Note: the PDK is modified. The flow below ran on IHP SG13G2 with a modified .lib file, in which the cells' delays, pin capacitances and power were randomly rescaled. The results are therefore not those of the original IHP SG13G2. The other PDK files (.lef, .gds, wire RC) are unchanged.

[src/rtl/async_fifo_pkg.sv]
// Shared helpers for the dual-clock FIFO pointer blocks (write and read side).
// Gray/binary conversions operate on 32-bit containers; callers size the result.
package async_fifo_pkg;

    localparam int FIFO_ASIZE = 4;
    localparam int FIFO_DEPTH = 1 << FIFO_ASIZE;

    function automatic logic [31:0] bin2gray(input logic [31:0] b);
        return b ^ (b >> 1);
    endfunction

    // Prefix XOR from the MSB down, built by doubling shifts.
    function automatic logic [31:0] gray2bin(input logic [31:0] g);
        logic [31:0] r;
        r = g;
        for (int s = 1; s < 32; s = s << 1) begin
            r = r ^ (r >> s);
        end
        return r;
    endfunction

endpackage

[src/rtl/wptr_full_level_gray2bin.sv]
// Combinational Gray-to-binary converter; shared by the write and read pointer blocks.
module gray2bin #(
    parameter int W = 5
) (
    input  logic [W-1:0] i_gray,
    output logic [W-1:0] o_bin
);

    // Each binary bit is the XOR of its Gray bit and every Gray bit above it.
    for (genvar i = 0; i < W; i++) begin : g_bit
        assign o_bin[i] = ^i_gray[W-1:i];
    end

endmodule

[src/rtl/wptr_full_level.sv]
// Write-domain pointer, full/almost-full flags, fill level and sticky overflow
// for the dual-clock FIFO. Consumes the synchronised Gray read pointer.
module wptr_full_level
    import async_fifo_pkg::*;
#(
    parameter int ASIZE     = FIFO_ASIZE,
    parameter int AFULL_RST = 12
) (
    input  logic             wclk,
    input  logic             wrst,
    input  logic             winc,
    input  logic [ASIZE:0]   wq2_rptr,
    input  logic [ASIZE:0]   wafull_lvl,
    input  logic             wafull_ld,
    input  logic             wovf_clr,
    output logic             wen,
    output logic [ASIZE-1:0] waddr,
    output logic [ASIZE:0]   wptr,
    output logic             wfull,
    output logic             walmost_full,
    output logic [ASIZE:0]   wlevel,
    output logic             woverflow
);

    logic [ASIZE:0] r_bin;
    logic [ASIZE:0] r_wptr;
    logic           r_full;
    logic           r_afull;
    logic [ASIZE:0] r_level;
    logic           r_ovf;
    logic [ASIZE:0] r_thr;

    logic           w_wen;
    logic [ASIZE:0] w_binnext;
    logic [ASIZE:0] w_gnext;
    logic [ASIZE:0] w_rbin;
    logic [ASIZE:0] w_lvl_next;
    logic [ASIZE:0] w_full_ptr;
    logic           w_full_next;
    logic           w_afull_next;

    gray2bin #(.W(ASIZE + 1)) u_rptr_g2b (
        .i_gray (wq2_rptr),
        .o_bin  (w_rbin)
    );

    assign w_wen      = winc & ~r_full;
    assign w_binnext  = r_bin + (ASIZE + 1)'(w_wen);
    assign w_gnext    = (ASIZE + 1)'(bin2gray(32'(w_binnext)));
    // Modulo difference; the extra MSB keeps a full FIFO distinct from an empty one.
    assign w_lvl_next = w_binnext - w_rbin;

    // Full when the write pointer is one lap ahead: top two Gray bits inverted.
    assign w_full_ptr   = {~wq2_rptr[ASIZE:ASIZE-1], wq2_rptr[ASIZE-2:0]};
    assign w_full_next  = (w_gnext == w_full_ptr);
    assign w_afull_next = (w_lvl_next >= r_thr);

    always_ff @(posedge wclk or posedge wrst) begin
        if (wrst) begin
            r_bin   <= '0;
            r_wptr  <= '0;
            r_full  <= 1'b0;
            r_afull <= 1'b0;
            r_level <= '0;
        end else begin
            r_bin   <= w_binnext;
            r_wptr  <= w_gnext;
            r_full  <= w_full_next;
            r_afull <= w_afull_next;
            r_level <= w_lvl_next;
        end
    end

    // Overflow set wins over a same-cycle clear; threshold applies from the next compare.
    always_ff @(posedge wclk or posedge wrst) begin
        if (wrst) begin
            r_ovf <= 1'b0;
            r_thr <= (ASIZE + 1)'(AFULL_RST);
        end else begin
            if (winc && r_full) begin
                r_ovf <= 1'b1;
            end else if (wovf_clr) begin
                r_ovf <= 1'b0;
            end
            if (wafull_ld) begin
                r_thr <= wafull_lvl;
            end
        end
    end

    assign wen          = w_wen;
    assign waddr        = r_bin[ASIZE-1:0];
    assign wptr         = r_wptr;
    assign wfull        = r_full;
    assign walmost_full = r_afull;
    assign wlevel       = r_level;
    assign woverflow    = r_ovf;

endmodule

[config.mk]
export PLATFORM = ihp-sg13g2
export DESIGN_NAME = wptr_full_level
export DESIGN_NICKNAME = d
export VERILOG_FILES = /design/src/rtl/async_fifo_pkg.sv /design/src/rtl/wptr_full_level_gray2bin.sv /design/src/rtl/wptr_full_level.sv
export SDC_FILE = /design/constraint.sdc
export NUM_CORES = 1
export LEC_CHECK = 0
export BUFFER_PORTS_ARGS = -buffer_cell sg13g2_buf_1
export CORE_MARGIN = 30
export CORE_UTILIZATION = 49
export CTS_CLUSTER_DIAMETER = 40
export DETAILED_ROUTE_END_ITERATION = 16
export GPL_ROUTABILITY_DRIVEN = 1
export GPL_TIMING_DRIVEN = 0
export LIB_FILES = /design/modified/sg13g2_stdcell_typ_1p20V_25C.lib
export PLACE_DENSITY = 0.77
export SYNTH_ARGS = -nofsm -noshare
export SYNTH_HDL_FRONTEND = slang
export SYNTH_HIERARCHICAL = 1
export SYNTH_SLANG_ARGS = --single-unit
[constraint.sdc]
create_clock -name wclk -period 2.9 [get_ports wclk]
set_input_delay 0.29 -clock wclk [delete_from_list [all_inputs] [get_ports wclk]]
set_output_delay 0.29 -clock wclk [all_outputs]
set_load 0.02 [all_outputs]
[ihp-sg13g2_excerpts/config.mk]
# From ihp-sg13g2/config.mk (excerpt)
# The design's config.mk overrides what is set with ?=.
export DONT_USE_CELLS += \
sg13g2_lgcp_1 \
sg13g2_sighold \
sg13g2_slgcp_1 \
sg13g2_dfrbp_2
export CORE_MARGIN ?= 17.5
export PLACE_DENSITY ?= 0.65
export MIN_ROUTING_LAYER    ?= Metal2
export MAX_ROUTING_LAYER    ?= Metal5
[ihp-sg13g2_excerpts/tech.lef]
# From ihp-sg13g2/lef/sg13g2_tech.lef (excerpt)
LAYER Metal2
  TYPE ROUTING ;
  DIRECTION VERTICAL ;
  PITCH 0.48 ;
  WIDTH 0.20 ;
END Metal2
LAYER Metal3
  TYPE ROUTING ;
  DIRECTION HORIZONTAL ;
  PITCH 0.42 ;
  WIDTH 0.20 ;
END Metal3
LAYER Metal4
  TYPE ROUTING ;
  DIRECTION VERTICAL ;
  PITCH 0.48 ;
  WIDTH 0.20 ;
END Metal4
LAYER Metal5
  TYPE ROUTING ;
  DIRECTION HORIZONTAL ;
  PITCH 0.42 ;
  WIDTH 0.20 ;
END Metal5
# From ihp-sg13g2/lef/sg13g2_stdcell.lef (excerpt)
SITE CoreSite
  CLASS CORE ;
  SIZE 0.48 BY 3.78 ;
END CoreSite
[ihp-sg13g2_excerpts/setRC.tcl]
# From ihp-sg13g2/setRC.tcl (excerpt)
# kohm/um and pF/um, for estimates until the routed wires are extracted.
set_layer_rc -layer Metal2 -resistance 2.53519E-03 -capacitance 1.69121E-04
set_layer_rc -layer Metal3 -resistance 1.54329E-03 -capacitance 1.82832E-04
set_layer_rc -layer Metal4 -resistance 6.31424E-04 -capacitance 1.66454E-04
set_layer_rc -layer Metal5 -resistance 6.84051E-04 -capacitance 8.57431E-05
set_wire_rc -signal -resistance 2.07259E-03 -capacitance 1.73072E-04
set_wire_rc -clock -resistance 2.48603E-03 -capacitance 1.44812E-04
[ihp-sg13g2_excerpts/modified/cells.lib]
/* Modified .lib (not the original IHP SG13G2 values) */
/* An excerpt, not the whole library; the values are the modified ones that the flow read. It holds,
   for a selection of cell families, the type with the most total area after synthesis of run 1.
   Some cells of the worst setup path after synthesis of run 1 are included. Delay tables are given
   for some arcs of that path, cut to the rows and columns near its slews and loads. Of an arc's
   conditions, only those that set its delay on the path are kept. The other tables are samples, cut
   to their first index points. Other cells, attributes and tables are omitted. */
/* /design/modified/sg13g2_stdcell_typ_1p20V_25C.lib (modified) */
library (sg13g2_stdcell_typ_1p20V_25C) {
  delay_model : table_lookup;
  capacitive_load_unit (1,pf);
  leakage_power_unit : "1pW";
  time_unit : "1ns";
  voltage_unit : "1V";
  nom_voltage : 1.2;
  power_lut_template (POWER_7x7ds1) {
    variable_1 : input_transition_time;
    variable_2 : total_output_net_capacitance;
  }
  lu_table_template (TIMING_DELAY_7x7ds1) {
    variable_1 : input_net_transition;
    variable_2 : total_output_net_capacitance;
  }
  power_lut_template (passive_POWER_7x1ds1) {
    variable_1 : input_transition_time;
  }
  cell (sg13g2_a22oi_1) {
    area : 10.8486;
    cell_leakage_power : 143.031;
    pin (Y) {
      direction : "output";
      function : "!((A1*A2)+(B1*B2))";
      timing () {
        related_pin : "A2";
        timing_sense : negative_unate;
        timing_type : combinational;
        when : "(A1 * B1)";
        cell_fall (TIMING_DELAY_7x7ds1) {
          index_1 ("0.0966, 0.174, 0.3294");
          index_2 ("0.001, 0.0234");
          values ( \
            "0.103714, 0.238503", \
            "0.130824, 0.281614", \
            "0.169563, 0.352907" \
          );
        }
      }
    }
    pin (A1) {
      direction : "input";
      capacitance : 0.0033519;
    }
    pin (A2) {
      direction : "input";
      capacitance : 0.00334335;
    }
    pin (B1) {
      direction : "input";
      capacitance : 0.0032809;
    }
    pin (B2) {
      direction : "input";
      capacitance : 0.00325662;
    }
  }
  cell (sg13g2_and4_1) {
    area : 14.5152;
    cell_leakage_power : 156.466;
    pin (X) {
      direction : "output";
      function : "(A*B*C*D)";
      timing () {
        related_pin : "A";
        timing_sense : positive_unate;
        timing_type : combinational;
        cell_rise (TIMING_DELAY_7x7ds1) {
          index_1 ("0.0186, 0.0966");
          index_2 ("0.001, 0.0234");
          values ( \
            "0.135402, 0.234013", \
            "0.171193, 0.270621" \
          );
        }
      }
    }
    pin (A) {
      direction : "input";
      capacitance : 0.00229868;
    }
    pin (B) {
      direction : "input";
      capacitance : 0.00242092;
    }
    pin (C) {
      direction : "input";
      capacitance : 0.00241645;
    }
    pin (D) {
      direction : "input";
      capacitance : 0.00242418;
    }
  }
  cell (sg13g2_buf_1) {
    area : 7.2576;
    cell_leakage_power : 114.73;
    pin (X) {
      direction : "output";
      function : "A";
    }
    pin (A) {
      direction : "input";
      capacitance : 0.00205968;
    }
  }
  cell (sg13g2_buf_2) {
    area : 9.072;
    pin (X) {
      direction : "output";
      function : "A";
      timing () {
        related_pin : "A";
        timing_sense : positive_unate;
        timing_type : combinational;
        cell_rise (TIMING_DELAY_7x7ds1) {
          index_1 ("0.0186, 0.0966, 0.174, 0.3294");
          index_2 ("0.001, 0.0468");
          values ( \
            "0.0493401, 0.111058", \
            "0.0822874, 0.144956", \
            "0.103605, 0.167578", \
            "0.134457, 0.202151" \
          );
        }
      }
    }
    pin (A) {
      direction : "input";
      capacitance : 0.00238353;
    }
  }
  cell (sg13g2_dfrbpq_1) {
    area : 48.9888;
    cell_leakage_power : 382.887;
    pin (Q) {
      direction : "output";
      function : "IQ";
      timing () {
        related_pin : "CLK";
        timing_sense : non_unate;
        timing_type : rising_edge;
        cell_rise (TIMING_DELAY_7x7ds1) {
          index_1 ("0.0186, 0.0966");
          index_2 ("0.001, 0.0234");
          values ( \
            "0.154749, 0.21934", \
            "0.191944, 0.257105" \
          );
        }
      }
    }
    pin (CLK) {
      direction : "input";
      capacitance : 0.00318513;
      internal_power () {
        rise_power (passive_POWER_7x1ds1) {
          index_1 ("0.0186, 0.0966, 0.174");
          values ( \
            "0.0108259, 0.0104473, 0.0104732" \
          );
        }
      }
    }
    pin (D) {
      direction : "input";
      capacitance : 0.00163256;
    }
    pin (RESET_B) {
      direction : "input";
      capacitance : 0.00584966;
    }
    ff (IQ,IQN) {
      clear : "RESET_B'";
      clocked_on : "CLK";
      next_state : "D";
    }
  }
  cell (sg13g2_inv_1) {
    area : 5.4432;
    cell_leakage_power : 57.9629;
    pin (Y) {
      direction : "output";
      function : "!(A)";
      timing () {
        related_pin : "A";
        timing_sense : negative_unate;
        timing_type : combinational;
        cell_rise (TIMING_DELAY_7x7ds1) {
          index_1 ("0.0186, 0.0966, 0.174");
          index_2 ("0.001, 0.0234");
          values ( \
            "0.0191252, 0.0789541", \
            "0.0370451, 0.118462", \
            "0.0459971, 0.149758" \
          );
        }
      }
    }
    pin (A) {
      direction : "input";
      capacitance : 0.00237998;
    }
  }
  cell (sg13g2_mux2_1) {
    area : 18.144;
    cell_leakage_power : 201.998;
    pin (X) {
      direction : "output";
      function : "(!S*A0)+(S*A1)";
      timing () {
        related_pin : "A0";
        timing_sense : positive_unate;
        timing_type : combinational;
        cell_rise (TIMING_DELAY_7x7ds1) {
          index_1 ("0.0186, 0.0966, 0.174");
          index_2 ("0.001, 0.0234");
          values ( \
            "0.0847611, 0.160528", \
            "0.122863, 0.198986", \
            "0.14879, 0.225872" \
          );
        }
      }
      internal_power () {
        related_pin : "S";
        rise_power (POWER_7x7ds1) {
          index_1 ("0.0186, 0.0966, 0.174");
          index_2 ("0.001, 0.0234, 0.039");
          values ( \
            "0.0131613, 0.0137132, 0.0137531", \
            "0.0130289, 0.0135528, 0.0136374", \
            "0.0129836, 0.0134049, 0.0134942" \
          );
        }
      }
    }
    pin (A0) {
      direction : "input";
      capacitance : 0.00272494;
    }
    pin (A1) {
      direction : "input";
      capacitance : 0.00282692;
    }
    pin (S) {
      direction : "input";
      capacitance : 0.0049493;
    }
  }
  cell (sg13g2_nand2_1) {
    area : 7.2576;
    cell_leakage_power : 80.4331;
    pin (Y) {
      direction : "output";
      function : "!(A*B)";
    }
    pin (A) {
      direction : "input";
      capacitance : 0.00277049;
    }
    pin (B) {
      direction : "input";
      capacitance : 0.002859;
    }
  }
  cell (sg13g2_nand2_2) {
    area : 10.8864;
    pin (Y) {
      direction : "output";
      function : "!(A*B)";
      timing () {
        related_pin : "A";
        timing_sense : negative_unate;
        timing_type : combinational;
        cell_fall (TIMING_DELAY_7x7ds1) {
          index_1 ("0.0966, 0.174, 0.3294");
          index_2 ("0.001, 0.0468, 0.078");
          values ( \
            "0.0793226, 0.276913, 0.386621", \
            "0.0985488, 0.335524, 0.451963", \
            "0.124427, 0.42774, 0.563858" \
          );
        }
      }
    }
    pin (A) {
      direction : "input";
      capacitance : 0.00536796;
    }
    pin (B) {
      direction : "input";
      capacitance : 0.0054846;
    }
  }
  cell (sg13g2_nor2b_1) {
    area : 9.072;
    cell_leakage_power : 87.2729;
    pin (Y) {
      direction : "output";
      function : "!(A+!B_N)";
    }
    pin (A) {
      direction : "input";
      capacitance : 0.00289425;
    }
    pin (B_N) {
      direction : "input";
      capacitance : 0.00224327;
    }
  }
  cell (sg13g2_nor2b_2) {
    area : 12.7008;
    pin (Y) {
      direction : "output";
      function : "!(A+!B_N)";
      timing () {
        related_pin : "A";
        timing_sense : negative_unate;
        timing_type : combinational;
        cell_rise (TIMING_DELAY_7x7ds1) {
          index_1 ("0.174, 0.3294, 0.6408");
          index_2 ("0.001, 0.0468");
          values ( \
            "0.0999592, 0.382032", \
            "0.123365, 0.475736", \
            "0.153545, 0.61717" \
          );
        }
      }
    }
    pin (A) {
      direction : "input";
      capacitance : 0.00561493;
    }
    pin (B_N) {
      direction : "input";
      capacitance : 0.00265367;
    }
  }
  cell (sg13g2_o21ai_1) {
    area : 9.072;
    cell_leakage_power : 113.976;
    pin (Y) {
      direction : "output";
      function : "!((A1+A2)*B1)";
      timing () {
        related_pin : "A2";
        timing_sense : negative_unate;
        timing_type : combinational;
        cell_fall (TIMING_DELAY_7x7ds1) {
          index_1 ("0.0186, 0.0966");
          index_2 ("0.001, 0.0234");
          values ( \
            "0.0605565, 0.205856", \
            "0.096351, 0.259861" \
          );
        }
      }
    }
    pin (A1) {
      direction : "input";
      capacitance : 0.00350641;
    }
    pin (A2) {
      direction : "input";
      capacitance : 0.00347422;
    }
    pin (B1) {
      direction : "input";
      capacitance : 0.00333802;
    }
  }
  cell (sg13g2_or4_1) {
    area : 14.5152;
    cell_leakage_power : 117.904;
    pin (X) {
      direction : "output";
      function : "(A+B+C+D)";
      timing () {
        related_pin : "A";
        timing_sense : positive_unate;
        timing_type : combinational;
        cell_rise (TIMING_DELAY_7x7ds1) {
          index_1 ("0.0186, 0.0966, 0.174");
          index_2 ("0.001, 0.0234, 0.039");
          values ( \
            "0.0614705, 0.124844, 0.165052", \
            "0.100673, 0.163907, 0.204129", \
            "0.127763, 0.192121, 0.232197" \
          );
        }
      }
    }
    pin (A) {
      direction : "input";
      capacitance : 0.00235494;
    }
    pin (B) {
      direction : "input";
      capacitance : 0.00227241;
    }
    pin (C) {
      direction : "input";
      capacitance : 0.00224259;
    }
    pin (D) {
      direction : "input";
      capacitance : 0.00216788;
    }
  }
  cell (sg13g2_xnor2_1) {
    area : 14.5152;
    cell_leakage_power : 120.756;
    pin (Y) {
      direction : "output";
      function : "!(A^B)";
      timing () {
        related_pin : "A";
        timing_sense : non_unate;
        timing_type : combinational;
        cell_rise (TIMING_DELAY_7x7ds1) {
          index_1 ("0.0186, 0.0966, 0.174, 0.3294");
          index_2 ("0.001, 0.0234, 0.039");
          values ( \
            "0.070171, 0.240475, 0.356488", \
            "0.1057, 0.281972, 0.398454", \
            "0.127771, 0.317813, 0.435301", \
            "0.157225, 0.38121, 0.506245" \
          );
        }
      }
      internal_power () {
        related_pin : "B";
        rise_power (POWER_7x7ds1) {
          index_1 ("0.0186, 0.0966, 0.174");
          index_2 ("0.001, 0.0234");
          values ( \
            "0.0120911, 0.0120408", \
            "0.0115786, 0.0118182", \
            "0.011587, 0.0118394" \
          );
        }
      }
    }
    pin (A) {
      direction : "input";
      capacitance : 0.00624019;
    }
    pin (B) {
      direction : "input";
      capacitance : 0.00564802;
    }
  }
  cell (sg13g2_xor2_1) {
    area : 14.5152;
    pin (X) {
      direction : "output";
      function : "(A^B)";
      timing () {
        related_pin : "B";
        timing_sense : non_unate;
        timing_type : combinational;
        cell_fall (TIMING_DELAY_7x7ds1) {
          index_1 ("0.174, 0.3294, 0.6408");
          index_2 ("0.001, 0.0234, 0.039");
          values ( \
            "0.111899, 0.275046, 0.363067", \
            "0.14456, 0.350523, 0.453047", \
            "0.190067, 0.463193, 0.592493" \
          );
        }
      }
    }
    pin (A) {
      direction : "input";
      capacitance : 0.00637725;
    }
    pin (B) {
      direction : "input";
      capacitance : 0.00570053;
    }
  }
}
The following results are with the modified .lib, not the original.
; ---- Word-level counts from Yosys, hierarchy flattened
; Cells that the tools add are included.
; Widths: inputs -> output; s select.
[classes]
n_addsub = 2
n_lt_le_gt_ge = 1
eq_ne = 1
mux = 2
n_bitwise = 4
n_reduce_logical = 6
[ops]
columns = operator, count
row1 = $add 5x1->5, 1
row2 = $eq 5x5->1, 1
row3 = $ge 5x5->1, 1
row4 = $reduce_xor 5->1, 1
row5 = $sub 5x5->5, 1
row6 = $xor 5x4->5, 1
row7 = $reduce_xor 4->1, 1
row8 = $reduce_xor 3->1, 1
row9 = $mux 1, 2
row10 = $not 2->2, 1
row11 = $reduce_bool 2->1, 1
row12 = $reduce_xor 2->1, 1
row13 = $and 1x1->1, 1
row14 = $logic_and 1x1->1, 1
row15 = $not 1->1, 1
[word_totals]
regBits = 23
input_bits = 15
out_inout_bits = 18
elab_cells = 23

; ---- Longest topological paths before layout
; Gate-level depths: netlist of run 1.
[depth]
word_depth = 5
ltp_mapped = 12
depth_no_buf = 11

; ---- Hierarchy
; The synthesis of run 1 kept the hierarchy.
[modules_own_cells]
columns = mod, n_inst, cells_per_inst, area_per_inst_um2, seq_area_each_um2
row1 = wptr_full_level, 1, 141, 2367.6, 1077.8
row2 = gray2bin, 1, 7, 85.3, 0.0

; ---- Worst setup path after synthesis of run 1
; Ideal clock, no wire load.
[synth_path]
kind = input -> register
from = in wq2_rptr[3]
to = reg r_afull, in the netlist walmost_full
setup_time_ps = 140
t_arrival_ps = 2642
t_required_ps = 2760
setup_slack_ps = 118
cell_stages = 12
path_buffers = 1
path_cell_list = xnor2_1 xnor2_1 xor2_1 nor2b_2 a22oi_1 a221oi_1 buf_2 o21ai_1 a221oi_1 nand2_2 a221oi_1 a22oi_1
[synth_between]
elab_chain_cells = 3
word_cells_on_any_way = 6
classes_between = add/sub: 1 / order compare: 1 / reduce/logical: 4
[synth_rtl]
columns = item, line
row1 = from (decl), wptr_full_level.sv:12  ; input logic [ASIZE:0] wq2_rptr,
row2 = $reduce_xor 4->1, wptr_full_level_gray2bin.sv:11  ; assign o_bin[i] = ^i_gray[W-1:i];
row3 = via w_rbin[1], wptr_full_level.sv:36  ; logic [ASIZE:0] w_rbin;
row4 = $sub 5x5->5, wptr_full_level.sv:51  ; assign w_lvl_next = w_binnext - w_rbin;
row5 = $ge 5x5->1, wptr_full_level.sv:56  ; assign w_afull_next = (w_lvl_next >= r_thr);
row6 = via w_afull_next, wptr_full_level.sv:40  ; logic w_afull_next;
row7 = to (signal assigned), wptr_full_level.sv:69  ; r_afull <= w_afull_next;
row8 = to (decl), wptr_full_level.sv:28  ; logic r_afull;
; The timed path passes the listed nets, and every way through them passes these cells.
; A chain may end at the register's enable or synchronous reset.

; ---- Worst setup path after layout of run 1
[layout_path]
from = in wq2_rptr[4]
to = reg r_afull, in the netlist walmost_full
; The elaborated chain is that of the path after synthesis.

; ---- The excerpt's cells in the synthesized netlist of run 1
[synth_cells_by_type]
columns = lib_cell, count, total_area_um2
row1 = dfrbpq_1, 22, 1077.8
row2 = xnor2_1, 16, 232.2
row3 = xor2_1, 11, 159.7
row4 = mux2_1, 6, 108.9
row5 = o21ai_1, 9, 81.6
row6 = inv_1, 11, 59.9
row7 = nor2b_1, 6, 54.4
row8 = a22oi_1, 5, 54.2
row9 = nand2_1, 7, 50.8
row10 = and4_1, 3, 43.5
row11 = buf_1, 5, 36.3
row12 = nand2_2, 2, 21.8
row13 = buf_2, 2, 18.1
row14 = or4_1, 1, 14.5
row15 = nor2b_2, 1, 12.7
row16 = types not in the excerpt (16), 41, 426.4
row17 = all cells, 148, 2452.9

; ---- Cell delays on the worst setup path before layout of run 1
; Ideal clock, no wire load.
[synth_path_start]
kind = input -> register
input_arrival_ns = 0.2900
[synth_path_arcs]
columns = lib_cell, pins, edge_in_out, in_slew_ns, fanout, load_pF, cell_delay_ns
row1 = xnor2_1, A to Y, fall to rise, 0.0000, 3, 0.0144, 0.1625
row2 = xnor2_1, A to Y, rise to rise, 0.1884, 7, 0.0252, 0.3372
row3 = xor2_1, B to X, rise to fall, 0.3126, 7, 0.0239, 0.3458
row4 = nor2b_2, A to Y, fall to rise, 0.2652, 5, 0.0142, 0.2069
row5 = a22oi_1, A2 to Y, rise to fall, 0.1815, 1, 0.0032, 0.1476
row6 = a221oi_1, B2 to Y, fall to rise, 0.0850, 1, 0.0024, 0.1911
row7 = buf_2, A to X, rise to rise, 0.1360, 7, 0.0288, 0.1316
row8 = o21ai_1, A2 to Y, rise to fall, 0.0633, 1, 0.0032, 0.0963
row9 = a221oi_1, A2 to Y, fall to rise, 0.0718, 2, 0.0079, 0.2655
row10 = nand2_2, A to Y, rise to fall, 0.2229, 2, 0.0095, 0.1545
row11 = a221oi_1, B2 to Y, fall to rise, 0.1180, 1, 0.0033, 0.2154
row12 = a22oi_1, B2 to Y, rise to fall, 0.1540, 1, 0.0016, 0.0978
[synth_path_end]
t_arrival_ns = 2.6424
t_required_ns = 2.7603
setup_slack_ns = 0.1179

The following results are with the modified .lib, not the original.
==> results.toml, run 1 <==
[run_status]
outcome = "complete, no violations"

[critical_path]
endpoint_kind = "flip-flop"
rr_worst_depth = 11
crit_type = "primary input to flip-flop"
cp.required_ps = 2920
cp_slowest_cell = "a221oi_1"
critPathBufInv = 3
arrival_ps = 2720
crit_top_cell = "a221oi_1"
r2r_end = "walmost_full"
path_cells = "buf_1 > xnor2_1 > buf_2 > xnor2_1 > xor2_1 > nor2b_2 > a22oi_1 > a221oi_1 > buf_2 > nand2_2 > a221oi_1 > nand2_2 > a221oi_1 > a22oi_1"
setup.worst_path.start_class = "primary input"
regToRegSetupSlack_ps = 510
critPathTopFamily = "compound AO/OA/AOI/OAI gates"
cp.depth = 14
crit_fanout = 7
cp_slowest_stage_delay_ps = 310
r2r_start = "r_bin[0]"

[floorplan]
die-area_um2 = 17100
fp-row-count = 18
ioPinCount = 33
tapCellCount = 0
start_util_pct = 51.4
core_area_um2 = 4770
chipHeight_um = 131
chipWidth_um = 131

[synth]
yosys.area.top_type = "dfrbpq_1"
ys_top_cells_by_area = "dfrbpq_1, xnor2_1, xor2_1"
synthCells = 148
synth-main-ff-cell = "dfrbpq_1"
synth_seq_cells = 22
yosys_warnings = 4
synth_commonest_cells = "dfrbpq_1, xnor2_1, inv_1, xor2_1, o21ai_1"
yosysMostFrequentCell = "dfrbpq_1"
synth.distinct_cells = 31
avgSynthCellArea_um2 = 16.6
synth.net_count = 163
synth_top_area_share_pct = 43.9
ys_seq_area_share_pct = 43.9
synthesis.area_um2 = 2450

[clocking]
cts_root_buf = "buf_4"
max-clock-path-buffers = 2
cts_resized = 0
cts_tree = "built"
htree_levels = 2
insertion_delay_ps = 170
path_clk_slew_ps = 40
clock-sinks = 22
numCtsBuffers = 5

[routing]
wl_per_cell_um = 24.9
viasPerCell = 5.88
remaining_drc_errors = 0
drt-initial-drc-count = 92
vias = 1152
metal4_wirelength_um = 92
dr_wl_metal3_um = 1980
wl_metal2_um = 2810
drt-total-wl_um = 4890
final_antenna_net_count = 0
dr.pass1.iters = 4

[finish]
finish.utilization_pct = 59.9
fillers = 257
syn_to_final_growth_pct = 16.3
num-nets-final = 211
final_layout_size_suffix_gt1_share_pct = 8.16
n_antenna_cell = 0

[timing]
slew_headroom_pct = 86.5
fmax_ghz = 0.371
rsz0062_at_grt = "no"
fin_crit_ps = 2700
tns_ps = 0
drv_fanout = 0
maxSlewViolCount = 0
setup_viol = 0
period_share_pct = 93.0
skew_ps = 5.43
hold_violations = 0
worst_slew_pin_slew_ps = 338

[pwr]
power.density_nw_per_um2 = 552
p_leak_uw = 0.121
power_uw = 1570
ir_drop_mv = 4.34

[grt]
grt_max_degree = 9
grt-ovfl-total = 0
grtUsageTotal_pct = 3.98
grt_pass1_vias = 1181
grt_first_pass_wirelength_um = 7660
antenna_found_initial = 0

[min_path]
min_path_type = "primary input to flip-flop"
whs_path_depth = 2
whs_endpoint = "r_thr[3]"
hold_start = "wafull_lvl[3]"

[place]
io_buffers = 31
dp_hpwl_um = 3980
gp_congestion = 0.504

[run]
maxCapViolCount = 0
-- cells by family (layout without fill, tap and decap cells) --
| group | Yosys count | after routing | synth area share (%) |
|---|---|---|---|
| and+or+nand+nor | 49 | 49 | 19.4 |
| xor gates and xnor gates | 27 | 27 | 16.0 |
| AOI/OAI and AO/OA | 24 | 24 | 10.2 |
| DFF | 22 | 22 | 43.9 |
| buffers and inverters | 20 | 68 | 6.07 |
| muxes | 6 | 6 | 4.44 |
-- worst reg2reg max path: cells and delay by family (launching register included) --
kind / cells / stage delay, ps
buffers and inverters: 3 / 340
flip-flops: 1 / 200
AO/OA/AOI/OAI: 5 / 1080
AND/OR/NAND/NOR: 3 / 620
-- metal layers --
metal	share of wire, %	vias up	global-route usage (%)
Metal1	-	609	-
Metal2	58	514	10.5
Metal3	41	29	5.97
Metal4	1.9	0	0
Metal5	0	-	0
-- timing repair --
action | CTS | global route
hold buffers | 0 | 0
endpoints found under the setup margin | 2 | 1
setup buffers | 2 | 2
pin swaps | 2 | 2
hold endpoints to repair | 0 | 0
-- area by class of cell --
class	count	area (µm²)	share of cell area, %
flip-flops and latches	22	1080	37.8
inverters	12	70.8	2.48
plain buffers	8	78.0	2.73
repair buffers	41	299	10.5
multi-input cells	106	1230	43.0
clock buffers	7	102	3.56
-- worst max-delay path by stage --
stage / endpoint / from
floorplan: walmost_full / wq2_rptr[3]
global placement: walmost_full / wq2_rptr[4]
detailed placement: walmost_full / wq2_rptr[4]
CTS: walmost_full / wq2_rptr[4]
global route: walmost_full / wq2_rptr[4]
finish: walmost_full / wq2_rptr[4]
-- state kept, by name, summed over array words and instances, names as in the netlist --
register and flops:
wlevel 5, wfull 1, woverflow 1, walmost_full 1
r_bin 5, r_thr 5, wptr 4
-- where the power goes --
group          internal, µW  switching [µW]  total [µW]
Sequential              572            31.9         604
Clock                   101            74.5         175
Combinational           413             382         795
Total                  1090             488        1570
-- through the flow --
stage / area [µm²] / hold slack, ps / std cells / setup WS [ps]
global route: 2850 / 278 / 196 / 66.1
global placement: 2680 / 303 / 179 / -349
floorplan: 2450 / 306 / 148 / 118
detailed placement: 2720 / 327 / 185 / -491
finish: 2850 / 281 / 196 / 204
CTS: 2840 / 281 / 194 / 185
-- cell usage in the layout (no fill, tap or decap), drive strengths merged --
| master | instances |
|---|---|
| mux2 | 6 |
| a21o | 2 |
| and3 | 2 |
| a21oi | 5 |
| or4 | 1 |
| a221oi | 3 |
| nand4 | 1 |
| nand2b | 5 |
| o21ai | 9 |
| or2 | 1 |
| nor4 | 1 |
| buf | 56 |
| and2 | 3 |
| inv | 12 |
| nor3 | 2 |
| xnor2 | 16 |
| a22oi | 5 |
| nand3b | 3 |
| nor2 | 7 |
| nor2b | 7 |
| nand2 | 9 |
| xor2 | 11 |
| and4 | 3 |
| nand3 | 4 |
| dfrbpq | 22 |
Note: power is estimated with default switching activity, not from simulation.
==> run 2, diff against run 1 <==
--- a/config.mk
+++ b/config.mk
@@ -7,4 +7,5 @@
 export LEC_CHECK = 0
 export BUFFER_PORTS_ARGS = -buffer_cell sg13g2_buf_1
+export CAP_MARGIN = 20
 export CORE_MARGIN = 30
 export CORE_UTILIZATION = 49
==> constraint.sdc (replaced) <==
create_clock -name wclk -period 2.9 [get_ports wclk]
set_input_delay 0.145 -clock wclk [delete_from_list [all_inputs] [get_ports wclk]]
set_output_delay 0.145 -clock wclk [all_outputs]
set_load 0.02 [all_outputs]
The following results are with the modified .lib, not the original.
==> run 2 against run 1 <==
Against the previous run:
- clock skew hardly changed
- cell area unchanged
- setup slack gained 74 ps
- clock-buffer cell count is the same
- final cell count unchanged
- global-route usage unchanged
- hold slack got worse by 140 ps
- wire length shrank 0.74%
- non-clock buffer count unchanged
- sequential power hardly changed
==> results.toml, run 2 (same netlist as run 1, synthesis figures left out) <==
[place]
io_buffers = 31
detailed_place.area_um2 = 2720
dp_hpwl_um = 3980
dpl_worst_slack_ps = -346
gp_congestion = 0.504

[critical_path]
cp.required_ps = 2920
path_cells = "buf_1 > xnor2_1 > xnor2_1 > buf_2 > xor2_1 > nor2b_2 > a22oi_1 > a221oi_1 > buf_2 > nand2_2 > a221oi_1 > nand2_2 > a221oi_1 > a22oi_1"
arrival_ps = 2640
crit_fanout = 7
crit_top_cell = "a221oi_1"
crit_type = "primary input to flip-flop"
endpoint_kind = "flip-flop"
setup.worst_path.start_class = "primary input"
cp_slowest_cell = "a221oi_1"
rr_worst_depth = 11
cp_slowest_stage_delay_ps = 310

[finish]
syn_to_final_growth_pct = 16.3
layout_common_cells = "buf_1, dfrbpq_1, xnor2_1"
final_layout_size_suffix_gt1_share_pct = 8.16
design_area_um2 = 2850
final_common_cell = "buf_1"
num-nets-final = 211
n_antenna_cell = 0

[timing]
slew_headroom_pct = 86.6
setup_ws_ps = 278
maxSlewViolCount = 0
rsz0062_at_grt = "no"
worst_slew_pin_slew_ps = 335
fin_crit_ps = 2620
fmax_ghz = 0.381
drv_fanout = 0
hold_violations = 0
skew_ps = 5.44
setup_viol = 0
period_share_pct = 90.4
tns_ps = 0

[pwr]
switching_share_pct = 30.9
seq_power_share_pct = 38.4
power.density_nw_per_um2 = 552
p_leak_uw = 0.121
switching_power_uw = 487
pwr-share-clk_pct = 11.1
ir_drop_mv = 4.34
combPwrFrac_pct = 50.5
intPower_uw = 1090

[clocking]
insertion_delay_ps = 170
clock-sinks = 22
cts_tree = "built"
htree_levels = 2
numCtsBuffers = 5
path_clk_slew_ps = 40
max-clock-path-buffers = 2
cts_root_buf = "buf_4"

[run_status]
outcome = "complete, no violations"

[min_path]
min_path_type = "primary input to flip-flop"
whs_path_depth = 2

[routing]
dr.pass1.iters = 4
wl_per_cell_um = 24.8
drt-initial-drc-count = 119
drt-total-wl_um = 4850
remaining_drc_errors = 0
vias = 1163
viasPerCell = 5.93
final_antenna_net_count = 0

[grt]
grt_pass1_vias = 1176
grt-ovfl-total = 0
grtUsageTotal_pct = 3.98
antenna_found_initial = 0
grt_first_pass_wirelength_um = 7670
grt_max_degree = 9

[floorplan]
ioPinCount = 33
tapCellCount = 0
core_area_um2 = 4770
fp-row-count = 18
start_util_pct = 51.4
die-area_um2 = 17100
chipHeight_um = 131
chipWidth_um = 131

[run]
maxCapViolCount = 0
==> run 2: cell counts in the layout (fill, tap and decap cells not counted) <==
No cell type changed its count.
==> run 2: per-stage QoR <==
stage	hold slack (ps)	power, µW	instances	util, %
floorplan	239	1230	148	-
global route	133	1660	196	59.9
detailed placement	302	1400	185	57.1
global placement	299	1370	179	56.2
finish	136	1570	196	59.9
CTS	136	1580	193	59.4
==> run 2: area by class of cell <==
class,count,area [µm²]
sequential,22,1080
fill,255,1910
inverter,12,70.8
timing repair buffer,41,299
multi-input combinational,106,1230
buffer,8,78.0
clock buffer,7,102
==> run 2: path summary, 6_finish.rpt <==
kind,end,slack (ps),from
worst max-delay path,walmost_full,280,wq2_rptr[4]
worst min-delay path,r_thr[3],140,wafull_lvl[3]
worst max register to register,walmost_full,530,r_bin[0]
worst min register to register,woverflow,330,woverflow
max in group asynchronous,wlevel[2],2260,wrst
min in group asynchronous,r_bin[1],380,wrst
==> run 2: worst max-delay path: cells and delay by family <==
kind            cells  cell delay [ps]
compound gates      5             1070
xor+xnor            3              550
buf+inv             3              350
simple gates        3              520
==> run 2: power by group through the flow <==
stage | logic [µW] | clock network (µW) | registers, µW
after floorplan | 554 | 0 | 672
after CTS | 799 | 180 | 605
after detailed placement | 793 | 0 | 611
after global placement | 761 | 0 | 607
after global routing | 859 | 192 | 611
final | 795 | 175 | 604
==> run 2: timing repair <==
item                                    4_1_cts  5_1_grt
setup buffers                                 1        3
hold endpoints to repair                      0        0
gates resized for setup                       0        0
hold buffers                                  0        0
endpoints found under the setup margin        2        2
pin swaps                                     1        1
==> run 2: metal layers <==
layer,up-vias,GRT usage [%],routed length (µm)
Metal4,0,0,113
Metal3,31,5.97,1980
Metal5,-,0,0
Metal1,607,-,-
Metal2,525,10.5,2760
==> run 3, diff against run 2 <==
- PLACE_DENSITY: 0.77 -> 0.78
The following results are with the modified .lib, not the original.
==> run 3 against run 2 <==
Against the previous run:
- clock-buffer cell count did not move
- hold slack improved by 1.1 ps
- power fell by 0.57%
- core utilization fell by 0.19 points
- largest cell class unchanged
- maximum frequency fell by 0.19%
- non-clock buffer count fell by 1
- clock skew rose by 2.3 ps
- cell area fell by 0.32%
==> results.toml, run 3 (same netlist as run 1, synthesis figures left out) <==
[critical_path]
r2r_end = "walmost_full"
cp.required_ps = 2920
crit_type = "primary input to flip-flop"
endpoint_kind = "flip-flop"
path_cells = "buf_1 > xnor2_1 > xnor2_1 > xor2_1 > nor2b_2 > a22oi_1 > a221oi_1 > buf_2 > nand3b_1 > nand3_1 > xnor2_1 > a221oi_1 > a22oi_1"
crit_fanout = 7
crit_top_cell = "xnor2_1"
setup.worst_path.start_class = "primary input"
cp_slowest_cell = "a221oi_1"
arrival_ps = 2650
r2r_start = "r_bin[0]"
regToRegSetupSlack_ps = 510
cp_slowest_stage_delay_ps = 270
rr_worst_depth = 11

[routing]
drt-total-wl_um = 4770
remaining_drc_errors = 0
vias = 1149
drt-initial-drc-count = 89
viasPerCell = 5.89
final_antenna_net_count = 0
dr.pass1.iters = 4
wl_per_cell_um = 24.5

[timing]
fin_crit_ps = 2630
drv_fanout = 0
rsz0062_at_grt = "no"
maxSlewViolCount = 0
hold_violations = 0
skew_ps = 7.76
setup_viol = 0
fin_hold_ws_ps = 137
worst_slew_pin_slew_ps = 337
slew_headroom_pct = 86.5
tns_ps = 0
fmax_ghz = 0.381
period_share_pct = 90.6

[place]
dp_hpwl_um = 3890
dpl.cell_count = 186
detailed_place.area_um2 = 2730
io_buffers = 31
gp_congestion = 0.514

[floorplan]
start_util_pct = 51.4
chipHeight_um = 131
fp-row-count = 18
tapCellCount = 0
die-area_um2 = 17100
core_area_um2 = 4770
ioPinCount = 33
chipWidth_um = 131

[clocking]
insertion_delay_ps = 170
clock-sinks = 22
cts_tree = "built"
htree_levels = 2
cts_resized = 0
path_clk_slew_ps = 40
numCtsBuffers = 5
max-clock-path-buffers = 2
cts_root_buf = "buf_4"

[pwr]
ir_drop_mv = 6.03
p_leak_uw = 0.123
power.density_nw_per_um2 = 550

[finish]
final_common_cell = "buf_1"
syn_to_final_growth_pct = 16.0
finish.utilization_pct = 59.7
design_area_um2 = 2840
layout_common_cells = "buf_1, dfrbpq_1, xnor2_1"
final_cells = 195
num-nets-final = 210
fillers = 250
final_layout_size_suffix_gt1_share_pct = 7.69
n_antenna_cell = 0

[grt]
grt_max_degree = 9
grt-ovfl-total = 0
antenna_found_initial = 0
grt_pass1_vias = 1146
grt_first_pass_wirelength_um = 7440
grtUsageTotal_pct = 3.87

[run_status]
outcome = "complete, no violations"

[min_path]
min_path_type = "primary input to flip-flop"
whs_endpoint = "r_thr[3]"
hold_start = "wafull_lvl[3]"
whs_path_depth = 2

[run]
maxCapViolCount = 0
[run 3: worst max-delay path by stage]
stage                      from  cells after the start      endpoint  slack (ps)
finish              wq2_rptr[4]                     13  walmost_full         270
global route        wq2_rptr[4]                     13  walmost_full         100
CTS                 wq2_rptr[4]                     14  walmost_full          50
detailed placement  wq2_rptr[4]                     13  walmost_full        -300
global placement    wq2_rptr[4]                     13  walmost_full        -210
floorplan           wq2_rptr[3]                     12  walmost_full         260
[run 3: power by group]
group / switching [µW] / internal (µW)
clock: 72.2 / 101
sequential: 31.3 / 572
combinational: 377 / 412
[run 3: final cells by class]
cell class,instances,area (µm²),area share (%)
Sequential cell,22,1080,37.9
Timing Repair Buffer,40,290,10.2
Multi-Input combinational cell,106,1230,43.1
Clock buffer,7,102,3.57
Inverter,12,70.8,2.49
Buffer,8,78.0,2.74
[run 3: repair_timing]
action                                  CTS  global route
hold buffers                              0             0
hold endpoints to repair                  0             0
cloned                                    0             0
endpoints found under the setup margin    1             2
setup buffers                             1             1
pin swaps                                 1             1
[run 3: per-stage QoR]
stage	power [µW]	setup slack, ps
after global routing	1660	97.3
final	1570	273
after detailed placement	1400	-299
after global placement	1370	-212
after floorplan	1230	263
after CTS	1580	46.9
[run 3: per-layer routing]
metal	wire length [µm]	track usage, %
Metal2	2640	10.1
Metal3	1940	5.87
Metal4	185	0
Metal5	0	0
[run 3: worst max-delay path: cells and delay by family]
family / cells / cell delay [ps]
xor+xnor: 4 / 870
simple gates: 3 / 590
compound gates: 4 / 800
buf+inv: 2 / 240
